**config.mk**
```make
export PLATFORM = ihp-sg13g2
export DESIGN_NAME = mac_accumulator
export DESIGN_NICKNAME = d
export VERILOG_FILES = /design/src/rtl/mac_accumulator.sv
export SDC_FILE = /design/constraint.sdc
export NUM_CORES = 1
export LEC_CHECK = 0
export ABC_AREA = 1
export BUFFER_PORTS_ARGS = -buffer_cell sg13g2_buf_2
export CORE_MARGIN = 25
export CORE_UTILIZATION = 42
export DETAILED_ROUTE_END_ITERATION = 16
export SKIP_CTS_REPAIR_TIMING = 1
export SYNTH_ARGS = -nofsm -noshare
export SYNTH_HDL_FRONTEND = slang
export SYNTH_SLANG_ARGS = --single-unit
```
**constraint.sdc**
```tcl
create_clock -name clk -period 3.1 [get_ports clk]
set_input_delay 0.155 -clock clk [delete_from_list [all_inputs] [get_ports clk]]
set_output_delay 0.155 -clock clk [all_outputs]
set_load 0.1 [all_outputs]
```
**src/rtl/mac_accumulator.sv**
```systemverilog
// mac_accumulator
//   Sums groups of N unsigned 8-bit products into an ACC_W-bit result.
//   A two-state controller alternates between collecting products (ACCUM)
//   and presenting the finished sum (DONE) until downstream takes it.
//
// Ports
//   clk       : clock, all state changes on the rising edge
//   rst       : synchronous active-high reset
//   p         : unsigned product from the upstream multiplier
//   p_valid   : p is valid this cycle
//   p_ready   : block accepts p this cycle (registered, high in ACCUM)
//   clear     : drop the partial sum in progress (ignored in DONE)
//   res       : registered sum of the last completed group
//   res_valid : res is valid (registered, high in DONE)
//   res_ready : downstream takes res this cycle
//   ovf       : sticky carry-out flag for the group being summed / in res
//   cnt       : number of products accepted in the current group
module mac_accumulator #(
  parameter int N     = 4,
  parameter int ACC_W = 10
) (
  input  logic                   clk,
  input  logic                   rst,
  input  logic [7:0]             p,
  input  logic                   p_valid,
  output logic                   p_ready,
  input  logic                   clear,
  output logic [ACC_W-1:0]       res,
  output logic                   res_valid,
  input  logic                   res_ready,
  output logic                   ovf,
  output logic [$clog2(N)-1:0]   cnt
);

  localparam int CNT_W = $clog2(N);
  localparam logic [CNT_W-1:0] LAST = CNT_W'(N - 1);

  typedef enum logic [0:0] {
    ACCUM = 1'b0,
    DONE  = 1'b1
  } state_t;

  state_t           state;
  logic [ACC_W-1:0] acc;
  logic [ACC_W:0]   sum_ext;

  // Modulo-2^ACC_W add of a zero-extended product; the top bit is the carry.
  function automatic logic [ACC_W:0] add_carry(input logic [ACC_W-1:0] a,
                                               input logic [7:0]       b);
    return {1'b0, a} + {{(ACC_W - 7){1'b0}}, b};
  endfunction

  assign sum_ext = add_carry(acc, p);

  always_ff @(posedge clk) begin
    if (rst) begin
      state     <= ACCUM;
      acc       <= '0;
      res       <= '0;
      ovf       <= 1'b0;
      cnt       <= '0;
      p_ready   <= 1'b1;
      res_valid <= 1'b0;
    end else begin
      case (state)
        ACCUM: begin
          if (clear) begin
            // clear wins over a product offered in the same cycle
            acc <= '0;
            ovf <= 1'b0;
            cnt <= '0;
          end else if (p_valid && p_ready) begin
            ovf <= ovf | sum_ext[ACC_W];
            if (cnt == LAST) begin
              // final product: result goes straight into res, acc restarts
              res       <= sum_ext[ACC_W-1:0];
              acc       <= '0;
              cnt       <= '0;
              state     <= DONE;
              p_ready   <= 1'b0;
              res_valid <= 1'b1;
            end else begin
              acc <= sum_ext[ACC_W-1:0];
              cnt <= cnt + 1'b1;
            end
          end
        end
        DONE: begin
          // res/ovf are held here; clear and p are ignored
          if (res_ready) begin
            state     <= ACCUM;
            acc       <= '0;
            ovf       <= 1'b0;
            cnt       <= '0;
            p_ready   <= 1'b1;
            res_valid <= 1'b0;
          end
        end
      endcase
    end
  end

endmodule

```
**ihp-sg13g2_excerpts/config.mk**
```make
# Some lines of ihp-sg13g2/config.mk
# The design's config.mk overrides what is set with ?=.
export DONT_USE_CELLS += \
sg13g2_lgcp_1 \
sg13g2_sighold \
sg13g2_slgcp_1 \
sg13g2_dfrbp_2
export CORE_MARGIN ?= 17.5
export PLACE_DENSITY ?= 0.65
export MIN_ROUTING_LAYER    ?= Metal2
export MAX_ROUTING_LAYER    ?= Metal5
```
**ihp-sg13g2_excerpts/tech.lef**
```lef
# Some lines of ihp-sg13g2/lef/sg13g2_tech.lef
LAYER Metal1
  TYPE ROUTING ;
  DIRECTION HORIZONTAL ;
  PITCH 0.42 ;
  WIDTH 0.16 ;
END Metal1
LAYER Metal2
  TYPE ROUTING ;
  DIRECTION VERTICAL ;
  PITCH 0.48 ;
  WIDTH 0.20 ;
END Metal2
LAYER Metal3
  TYPE ROUTING ;
  DIRECTION HORIZONTAL ;
  PITCH 0.42 ;
  WIDTH 0.20 ;
END Metal3
LAYER Metal4
  TYPE ROUTING ;
  DIRECTION VERTICAL ;
  PITCH 0.48 ;
  WIDTH 0.20 ;
END Metal4
LAYER Metal5
  TYPE ROUTING ;
  DIRECTION HORIZONTAL ;
  PITCH 0.42 ;
  WIDTH 0.20 ;
END Metal5
# Some lines of ihp-sg13g2/lef/sg13g2_stdcell.lef
SITE CoreSite
  CLASS CORE ;
  SIZE 0.48 BY 3.78 ;
END CoreSite
```
**ihp-sg13g2_excerpts/setRC.tcl**
```tcl
# Some lines of ihp-sg13g2/setRC.tcl
# kohm/um and pF/um, for estimates until the routed wires are extracted.
set_layer_rc -layer Metal2 -resistance 2.53519E-03 -capacitance 1.69121E-04
set_layer_rc -layer Metal3 -resistance 1.54329E-03 -capacitance 1.82832E-04
set_layer_rc -layer Metal4 -resistance 6.31424E-04 -capacitance 1.66454E-04
set_layer_rc -layer Metal5 -resistance 6.84051E-04 -capacitance 8.57431E-05
set_wire_rc -signal -resistance 2.07259E-03 -capacitance 1.73072E-04
set_wire_rc -clock -resistance 2.48603E-03 -capacitance 1.44812E-04
```
**ihp-sg13g2_excerpts/cells.lib**
```liberty
/* Excerpt of the cell library that the flow read, with its values unchanged. It holds, for a
   selection of cell families, the type with the most instances after synthesis of run 1. It also
   covers part of the worst setup path after layout of run 1. Delay tables are given for some arcs
   of that path, cut to the rows and columns near its slews and loads. Further tables are examples,
   with their first few index points only. Other cells, attributes and tables are omitted. */
/* ihp-sg13g2/lib/sg13g2_stdcell_typ_1p20V_25C.lib */
library (sg13g2_stdcell_typ_1p20V_25C) {
  delay_model : table_lookup;
  capacitive_load_unit (1,pf);
  leakage_power_unit : "1pW";
  time_unit : "1ns";
  voltage_unit : "1V";
  nom_temperature : 25;
  nom_voltage : 1.2;
  operating_conditions (sg13g2_stdcell_typ_1p20V_25C) {
    process : 1;
    temperature : 25;
    voltage : 1.2;
  }
  lu_table_template (TIMING_DELAY_7x7ds1) {
    variable_1 : input_net_transition;
    variable_2 : total_output_net_capacitance;
  }
  power_lut_template (passive_POWER_7x1ds1) {
    variable_1 : input_transition_time;
  }
  cell (sg13g2_a21oi_1) {
    area : 9.072;
    cell_leakage_power : 114.477;
    pin (Y) {
      direction : "output";
      function : "!((A1*A2)+B1)";
    }
    pin (A1) {
      direction : "input";
      capacitance : 0.00301392;
      rise_capacitance : 0.00298592;
      fall_capacitance : 0.00304192;
    }
    pin (A2) {
      direction : "input";
      capacitance : 0.00304949;
      rise_capacitance : 0.00309582;
      fall_capacitance : 0.00300316;
    }
    pin (B1) {
      direction : "input";
      capacitance : 0.00287829;
      rise_capacitance : 0.0029488;
      fall_capacitance : 0.00280779;
    }
  }
  cell (sg13g2_dfrbpq_1) {
    area : 48.9888;
    cell_leakage_power : 510.516;
    pin (Q) {
      direction : "output";
      function : "IQ";
      timing () {
        related_pin : "CLK";
        timing_sense : non_unate;
        timing_type : rising_edge;
        cell_rise (TIMING_DELAY_7x7ds1) {
          index_1 ("0.0186, 0.0966, 0.174");
          index_2 ("0.001, 0.0234");
          values ( \
            "0.156312, 0.221556", \
            "0.193883, 0.259702", \
            "0.219552, 0.28525" \
          );
        }
      }
    }
    pin (CLK) {
      direction : "input";
      capacitance : 0.00276968;
      rise_capacitance : 0.00296935;
      fall_capacitance : 0.00253673;
      internal_power () {
        rise_power (passive_POWER_7x1ds1) {
          index_1 ("0.0186, 0.0966");
          values ( \
            "0.0110468, 0.0106605" \
          );
        }
      }
    }
    pin (D) {
      direction : "input";
      capacitance : 0.00141962;
      rise_capacitance : 0.00140953;
      fall_capacitance : 0.00142972;
    }
    pin (RESET_B) {
      direction : "input";
      capacitance : 0.00508666;
      rise_capacitance : 0.00509659;
      fall_capacitance : 0.00507838;
    }
    ff (IQ,IQN) {
      clear : "RESET_B'";
      clocked_on : "CLK";
      next_state : "D";
    }
  }
  cell (sg13g2_inv_1) {
    area : 5.4432;
    cell_leakage_power : 63.0032;
    pin (Y) {
      direction : "output";
      function : "!(A)";
    }
    pin (A) {
      direction : "input";
      capacitance : 0.00286745;
      rise_capacitance : 0.0029192;
      fall_capacitance : 0.00281571;
    }
  }
  cell (sg13g2_nand2_1) {
    area : 7.2576;
    cell_leakage_power : 81.2456;
    pin (Y) {
      direction : "output";
      function : "!(A*B)";
    }
    pin (A) {
      direction : "input";
      capacitance : 0.00288593;
      rise_capacitance : 0.00292764;
      fall_capacitance : 0.00284422;
    }
    pin (B) {
      direction : "input";
      capacitance : 0.00297812;
      rise_capacitance : 0.00309603;
      fall_capacitance : 0.0028602;
    }
  }
  cell (sg13g2_nand2_2) {
    area : 10.8864;
    pin (Y) {
      direction : "output";
      function : "!(A*B)";
      timing () {
        related_pin : "A";
        timing_sense : negative_unate;
        timing_type : combinational;
        cell_rise (TIMING_DELAY_7x7ds1) {
          index_1 ("0.0966, 0.174");
          index_2 ("0.001, 0.0468");
          values ( \
            "0.0389719, 0.129352", \
            "0.0479238, 0.162963" \
          );
        }
        cell_fall (TIMING_DELAY_7x7ds1) {
          index_1 ("0.0186, 0.0966, 0.174");
          index_2 ("0.001, 0.0468");
          values ( \
            "0.027759, 0.128487", \
            "0.0486642, 0.169885", \
            "0.0604594, 0.205843" \
          );
        }
      }
    }
    pin (A) {
      direction : "input";
      capacitance : 0.00559162;
      rise_capacitance : 0.00568422;
      fall_capacitance : 0.00549903;
    }
    pin (B) {
      direction : "input";
      capacitance : 0.00571313;
      rise_capacitance : 0.00595231;
      fall_capacitance : 0.00547395;
    }
  }
  cell (sg13g2_nand4_1) {
    area : 10.8864;
    pin (Y) {
      direction : "output";
      function : "!(A*B*C*D)";
      timing () {
        related_pin : "A";
        timing_sense : negative_unate;
        timing_type : combinational;
        cell_fall (TIMING_DELAY_7x7ds1) {
          index_1 ("0.0186, 0.0966");
          index_2 ("0.001, 0.0234, 0.039");
          values ( \
            "0.0571422, 0.23621, 0.358715", \
            "0.0832838, 0.269501, 0.392465" \
          );
        }
      }
    }
    pin (A) {
      direction : "input";
      capacitance : 0.00287103;
      rise_capacitance : 0.00290247;
      fall_capacitance : 0.00283958;
    }
    pin (B) {
      direction : "input";
      capacitance : 0.00301034;
      rise_capacitance : 0.00310698;
      fall_capacitance : 0.00291369;
    }
    pin (C) {
      direction : "input";
      capacitance : 0.00302907;
      rise_capacitance : 0.00313842;
      fall_capacitance : 0.00291972;
    }
    pin (D) {
      direction : "input";
      capacitance : 0.00299934;
      rise_capacitance : 0.00312127;
      fall_capacitance : 0.00287742;
    }
  }
  cell (sg13g2_nor2_1) {
    area : 7.2576;
    pin (Y) {
      direction : "output";
      function : "!(A+B)";
      timing () {
        related_pin : "B";
        timing_sense : negative_unate;
        timing_type : combinational;
        cell_fall (TIMING_DELAY_7x7ds1) {
          index_1 ("0.0186, 0.0966");
          index_2 ("0.001, 0.0234");
          values ( \
            "0.0219387, 0.0737406", \
            "0.0431965, 0.119781" \
          );
        }
      }
    }
    pin (A) {
      direction : "input";
      capacitance : 0.00304068;
      rise_capacitance : 0.00301218;
      fall_capacitance : 0.00306918;
    }
    pin (B) {
      direction : "input";
      capacitance : 0.00291906;
      rise_capacitance : 0.00299277;
      fall_capacitance : 0.00284534;
    }
  }
  cell (sg13g2_o21ai_1) {
    area : 9.072;
    cell_leakage_power : 126.64;
    pin (Y) {
      direction : "output";
      function : "!((A1+A2)*B1)";
      timing () {
        related_pin : "A1";
        timing_sense : negative_unate;
        timing_type : combinational;
        cell_rise (TIMING_DELAY_7x7ds1) {
          index_1 ("0.0186, 0.0966, 0.174");
          index_2 ("0.001, 0.0234, 0.039");
          values ( \
            "0.0668415, 0.223627, 0.330984", \
            "0.0953483, 0.256032, 0.363672", \
            "0.113884, 0.283765, 0.391799" \
          );
        }
      }
    }
    pin (A1) {
      direction : "input";
      capacitance : 0.00337155;
      rise_capacitance : 0.00346418;
      fall_capacitance : 0.00327892;
    }
    pin (A2) {
      direction : "input";
      capacitance : 0.0033406;
      rise_capacitance : 0.00352754;
      fall_capacitance : 0.00315366;
    }
    pin (B1) {
      direction : "input";
      capacitance : 0.00320963;
      rise_capacitance : 0.00329962;
      fall_capacitance : 0.00311964;
    }
  }
}
```
== The excerpt's cells in the synthesized netlist of run 1 ==
{| class="wikitable"
|+ Instances and area
! cell !! count !! total area (µm²)
|-
| nand2_1 || 35 || 254.0
|-
| dfrbpq_1 || 26 || 1273.7
|-
| a21oi_1 || 24 || 217.7
|-
| inv_1 || 19 || 103.4
|-
| o21ai_1 || 17 || 154.2
|-
| nor2_1 || 5 || 36.3
|-
| nand2_2 || 4 || 43.5
|-
| nand4_1 || 1 || 10.9
|-
| types not in the excerpt (15) || 37 || 415.5
|-
| total || 168 || 2509.3
|}

== Cell delays on the worst setup path of the routed design of run 1 ==
Loads are pin plus wire capacitance. Wire resistance can move a delay away from a plain table lookup.

* Path kind: reg2reg
* Clock arrival at the launching flip-flop: 0.1880 ns

{| class="wikitable"
|+ Arcs
! cell !! timing arc !! edge in and out !! input wire delay (ns) !! input slew (ns) !! fanout !! load capacitance (pF) !! cell delay (ns)
|-
| dfrbpq_1 || CLK -> Q || rise -> rise || 0.0000 || 0.0442 || 3 || 0.0176 || 0.2170
|-
| nand2_2 || A -> Y || rise -> fall || 0.0002 || 0.0792 || 2 || 0.0121 || 0.0722
|-
| o21ai_1 || A1 -> Y || fall -> rise || 0.0001 || 0.0557 || 2 || 0.0124 || 0.1611
|-
| nand2_2 || A -> Y || rise -> fall || 0.0001 || 0.1529 || 2 || 0.0070 || 0.0753
|-
| nand3_1 || A -> Y || fall -> rise || 0.0001 || 0.0543 || 2 || 0.0070 || 0.0558
|-
| nand3_1 || A -> Y || rise -> fall || 0.0000 || 0.0535 || 2 || 0.0104 || 0.1146
|-
| nand2_2 || A -> Y || fall -> rise || 0.0001 || 0.1091 || 2 || 0.0071 || 0.0530
|-
| nand3_1 || A -> Y || rise -> fall || 0.0000 || 0.0410 || 2 || 0.0101 || 0.1080
|-
| nand2_2 || A -> Y || fall -> rise || 0.0001 || 0.1081 || 3 || 0.0120 || 0.0628
|-
| nand4_1 || A -> Y || rise -> fall || 0.0001 || 0.0489 || 3 || 0.0114 || 0.1521
|-
| nor2_1 || B -> Y || fall -> rise || 0.0001 || 0.1573 || 1 || 0.0037 || 0.0873
|-
| nor2_1 || B -> Y || rise -> fall || 0.0000 || 0.0719 || 1 || 0.0059 || 0.0516
|-
| nor3_2 || C -> Y || fall -> rise || 0.0000 || 0.0345 || 1 || 0.0021 || 0.0562
|}

* Arrival time: 1.4561 ns
* Data required time: 3.1694 ns
* Slack: 1.7132 ns

==> results_dict.tcl, run 1 <==
set metrics [dict create \
    status "finished clean" \
    finalHoldViolCount 0 \
    routed_wl_mm 4.29 \
    final_antenna_net_count 0 \
    antenna_found_initial 0 \
    grt_use_total_pct 3.87 \
    worstPathRequired_ns 3.17 \
    cts_max_level 2 \
    multiInputGateArea_sq_mm 0.00109 \
    drc_errors 0 \
    grt_pass1_vias 1169 \
    die_w_um 127 \
    p_switching_uw 118 \
    grt_max_degree 9 \
    ys_warn_count 1 \
    core_sq_mm 0.00581 \
    grt_pass1_wl_mm 6.92 \
    seq_power_share_pct 70.0 \
    wl_per_cell_um 18.7 \
    path_max_fanout 3 \
    synth-main-ff-cell "dfrbpq_1" \
    numCtsBuffers 5 \
    drtIter0Drc 46 \
    rsz0062_at_grt "no" \
    cts-root-buf "buf_4" \
    cts_sinks 26 \
    via_per_inst 4.98 \
    power.density_mw_per_mm2 220 \
    p_int_uw 548 \
    areaGrowthSynthToFinish_pct 20.9 \
    cp-end-kind "flop" \
    tritoncts "built" \
    clock_path_buffers 2 \
    n_fill_cell 356 \
    final_area_sq_mm 0.00303 \
    io_pins 28 \
    clock_latency_ns 0.19 \
    p_leak_uw 0.181 \
    grt-ovfl-total 0 \
    path_class "reg2reg" \
    ff_latch_area_sq_mm 0.00127 \
    cp-start-kind "flop" \
    fp-row-count 20 \
    relSlewSlack_pct 90.1 \
    ys_ff_latch 26 \
    setup-tns-final_ns 0 \
    setup_viol_count_final 0 \
    max_freq_mhz 721 \
    taps 0 \
    min_path_type "in2reg" \
    period_minus_slack_ns 1.39 \
    die_y_um 127 \
    drv_slew 0 \
    syn_avg_cell_area_sq_um 14.9 \
    netlist_instances 168 \
    antenna_cells 0 \
    fin_crit_sh_pct 44.7 \
    start_util_pct 43.2 \
    cp.arrival_ns 1.46 \
    ys_seq_area_share_pct 50.8 \
    gp_congestion 0.516 \
    die-area_sq_mm 0.0162 \
    p_sw_share_pct 17.7 \
    fanout_violations 0 \
    synth_area_sq_mm 0.00251 \
    drive_gt1_share_pct 17.5 \
    peakVddDrop_v 0.00199 \
    p_comb_share_pct 10.2 \
    clock_power_share_pct 19.8 \
    portBuffers 27 \
    place_area_sq_mm 0.00295 \
    hpwl_mm 3.51 \
    firstDrtPassIters 4 \
    fin_skew_ns 0.00468 \
    layout.nets 242 \
    tightestPinTransition_ns 0.247 \
    vias 1140 \
    synth.distinct_cells 23 \
    timing.hold.ws_ns 0.150 \
    maxCapViolCount 0 \
    clkTransAtPathRegs_ns 0.05 \
]
[placed cells by master, fill, tap and decap left out]
master	netlist	routed
nor3_2	1	1
nand2_2	4	4
nand2_1	35	35
inv_1	19	21
a22oi_1	1	1
nand3_1	7	7
nor2_2	1	1
nand2b_2	1	1
o21ai_1	17	17
nand2b_1	3	3
a21o_1	1	1
xnor2_1	2	2
or2_1	1	1
buf_1	4	6
a221oi_1	1	1
buf_2	0	27
buf_4	0	5
inv_2	1	1
xor2_1	10	10
nand4_1	1	1
a21oi_1	24	24
nor2b_1	2	2
dfrbpq_1	26	26
nor2_1	5	5
tiehi	1	26
[final timing paths]
path,startpoint,to,slack [ns],cells past startpoint
worst max-delay path,acc[0],ovf,1.71,12
worst min register to register,res[0],res[0],0.29,2
worst min-delay path,rst,acc[0],0.15,2
worst max register to register,acc[0],ovf,1.71,12
[sequential cells by signal, indices dropped and copies added (netlist names)]
name       count
cnt            2
acc           10
res_valid      1
state          1
p_ready        1
ovf            1
res           10
[power groups by stage]
| stage | clock network [uW] | logic [uW] | registers (uW) |
|---|---|---|---|
| after floorplan | 0 | 44.3 | 478 |
| after global placement | 0 | 67.8 | 473 |
| after detailed placement | 0 | 67.7 | 473 |
| after CTS | 138 | 68.0 | 466 |
| after global routing | 152 | 76.7 | 466 |
| final | 132 | 67.8 | 466 |
[metal layers]
| layer | global-route usage, % | vias up | wire, um |
|---|---|---|---|
| Metal3 | 6.23 | 9 | 1920 |
| Metal1 | - | 660 | - |
| Metal5 | 0 | - | 0 |
| Metal4 | 0 | 0 | 36 |
| Metal2 | 9.65 | 471 | 2340 |
[area by class of cell]
cell class	instances	share of cell area, %
clock buffers	5	2.39
repair buffers	33	9.51
clock inverters	2	0.359
inverters	20	3.65
tie cells	26	6.22
multi-input cells	117	35.9
flip-flops and latches	26	42.0
[through the flow]
step	total power, uW	instances	setup slack (ns)	utilization [%]
detailed placement	540	222	1.71	50.8
floorplan	522	193	1.73	-
global route	694	229	1.51	52.3
global placement	540	222	1.73	50.8
finish	666	229	1.71	52.3
CTS	672	229	1.71	52.3
[kinds of logic (layout without fill, tap and decap cells)]
| group | Yosys count | in the layout | share of synthesized area [%] |
|---|---|---|---|
| buf+inv | 24 | 60 | 5.57 |
| compound gates | 44 | 44 | 16.3 |
| flops | 26 | 26 | 50.8 |
| simple gates | 61 | 61 | 20.1 |
| other cells | 1 | 26 | 0.289 |
| xor+xnor | 12 | 12 | 6.94 |
[synth_stat cells, types with 2 or more instances]
master,number,share of area [%]
a21oi_1,24,8.7
buf_1,4,1.2
dfrbpq_1,26,51
inv_1,19,4.1
nand2_1,35,10
nand2_2,4,1.7
nand2b_1,3,1.1
nand3_1,7,2.5
nor2_1,5,1.4
nor2b_1,2,0.72
o21ai_1,17,6.1
xnor2_1,2,1.2
xor2_1,10,5.8
[worst max-delay path, stage by stage (launching register included)]
cell,delay (ns)
dfrbpq_1,0.22
nand2_2,0.07
o21ai_1,0.16
nand2_2,0.08
nand3_1,0.06
nand3_1,0.11
nand2_2,0.05
nand3_1,0.11
nand2_2,0.06
nand4_1,0.15
nor2_1,0.09
nor2_1,0.05
nor3_2,0.06
Note: power is estimated with default switching activity, not from simulation.
==> run 2, diff against run 1 <==
Settings changed: PLACE_DENSITY from default to 0.66.
Clock period 3.1 ns to 1.1 ns, I/O delays scaled along.
==> run 2 against run 1 <==
Against the previous run: the run now ends with setup timing unresolved; register-to-register slack worse by 1.9 ns; combinational power grew to 3.5 times the previous value; fmax rose by 3.9%; wire length is 10% higher; first-iteration DRC count rose by 28%; critical path depth stayed put; power grew to 2.9 times the previous value; cell area increased by 12%; flip-flop and latch count unchanged; clock skew barely moved; non-clock buffer count is 33 higher; clock-buffer cell count up 1.
==> results_dict.tcl, run 2 (same netlist as run 1, synthesis figures left out) <==
set metrics [dict create \
    min_path_cells 2 \
    cts_sinks 26 \
    clock_path_buffers 2 \
    layout.cells.non_filler 263 \
    areaGrowthSynthToFinish_pct 35.6 \
    path_max_fanout 3 \
    vias 1289 \
    gp_congestion 0.505 \
    routed_wl_mm 4.73 \
    drc_errors 0 \
    die_w_um 127 \
    via_per_inst 4.90 \
    cts_max_level 2 \
    antenna_found_initial 0 \
    crit_cells 12 \
    grt_pass1_vias 1235 \
    die_y_um 127 \
    rsz0062_at_grt "yes" \
    cts-root-buf "buf_4" \
    taps 0 \
    io_pins 28 \
    slowest_delay_ns 0.20 \
    tightestPinTransition_ns 0.220 \
    power.density_mw_per_mm2 572 \
    cp-end-kind "flop" \
    drtIter0Drc 59 \
    wl_per_cell_um 18.0 \
    crit_family "simple AND/OR/NAND/NOR gates" \
    setup_viol_count_final 11 \
    drive_gt1_share_pct 25.1 \
    final_antenna_net_count 0 \
    start_util_pct 43.2 \
    multiInputGateArea_sq_mm 0.00115 \
    numCtsBuffers 5 \
    portBuffers 27 \
    path_class "reg2reg" \
    maxCapViolCount 0 \
    status "complete, but fails checks" \
    grt-ovfl-total 0 \
    die-area_sq_mm 0.0162 \
    grt_pass1_wl_mm 7.21 \
    finalHoldViolCount 0 \
    fin_crit_sh_pct 121 \
    antenna_cells 0 \
    slowest_stage "dfrbpq_2" \
    n_fill_cell 348 \
    cp-start-kind "flop" \
    r2r_cells 12 \
    setup-tns-final_ns -1.71 \
    min_path_type "in2reg" \
    layout.nets 275 \
    violations "setup timing" \
    grt_max_degree 9 \
    fin_skew_ns 0.00473 \
    worst_slack_ns -0.235 \
    cp.arrival_ns 1.41 \
    clkTransAtPathRegs_ns 0.05 \
    fp-row-count 20 \
    timing.hold.ws_ns 0.0380 \
    period_minus_slack_ns 1.33 \
    tritoncts "built" \
    critPathBufInv 1 \
    drv_slew 0 \
    fanout_violations 0 \
    max_freq_mhz 749 \
    grt_use_total_pct 4.09 \
    firstDrtPassIters 4 \
    reg.largest.list "acc (10), res (10), cnt (2)" \
    p_leak_uw 0.163 \
    peakVddDrop_v 0.00522 \
    relSlewSlack_pct 91.2 \
    final_cell_mix "34 x buf_1, 30 x buf_2, 29 x nand2_1, 26 x tiehi, 21 x dfrbpq_1" \
    final_common_cell "buf_1" \
    worstPathCellList "nand2_2 > o21ai_1 > nand2_2 > nand3_1 > nand3_1 > nand2_2 > nand3_1 > nand2_2 > nand4_1 > buf_1 > nand3_1 > a21oi_1" \
    worstPathRequired_ns 1.18 \
    clock_latency_ns 0.20 \
    core_sq_mm 0.00581 \
    hpwl_mm 3.74 \
    reg2reg_slack_ns -0.23 \
    ff_latch_area_sq_mm 0.00128 \
    place_inst 247 \
]
## run 2: cell count changes in the layout (fill, tap and decap cells not counted), sizes merged
cell  delta
buf     +34
## run 2: final cells by class
cell class / instances / share of cell area (%)
clock buffers: 6 / 2.35
multi-input cells: 117 / 33.7
clock inverters: 2 / 0.320
flip-flops and latches: 26 / 37.7
tie cells: 26 / 5.54
inverters: 20 / 3.30
repair buffers: 66 / 17.1
## run 2: final timing paths
check	to	start
worst max-delay path	acc[9]	acc[0]
worst min-delay path	res_valid	rst
worst min register to register	res[0]	res[0]
worst max register to register	acc[9]	acc[0]
## run 2: report_power, final
group	internal (uW)	switching (uW)	total, uW
clock	184	210	394
sequential	1300	12.2	1320
combinational	97.4	139	236
total	1580	361	1950
## run 2: layer usage
| metal | GRT usage, % | part of all wire [%] | vias to the layer above | routed length [um] |
|---|---|---|---|---|
| Metal1 | - | - | 730 | - |
| Metal2 | 9.79 | 53 | 542 | 2510 |
| Metal3 | 6.87 | 45 | 17 | 2150 |
| Metal4 | 0 | 1.5 | 0 | 72 |
| Metal5 | 0 | 0 | - | 0 |
## run 2: through the flow
step | total power, uW | area [sq um] | worst slack (ns) | utilization [%]
final | 1950 | 3400 | -0.235 | 58.6
after floorplan | 1480 | 2720 | -0.146 | -
after detailed placement | 1550 | 3180 | -0.188 | 54.7
after global routing | 2020 | 3400 | -0.382 | 58.6
after CTS | 1940 | 3270 | -0.213 | 56.3
after global placement | 1550 | 3180 | -0.166 | 54.7
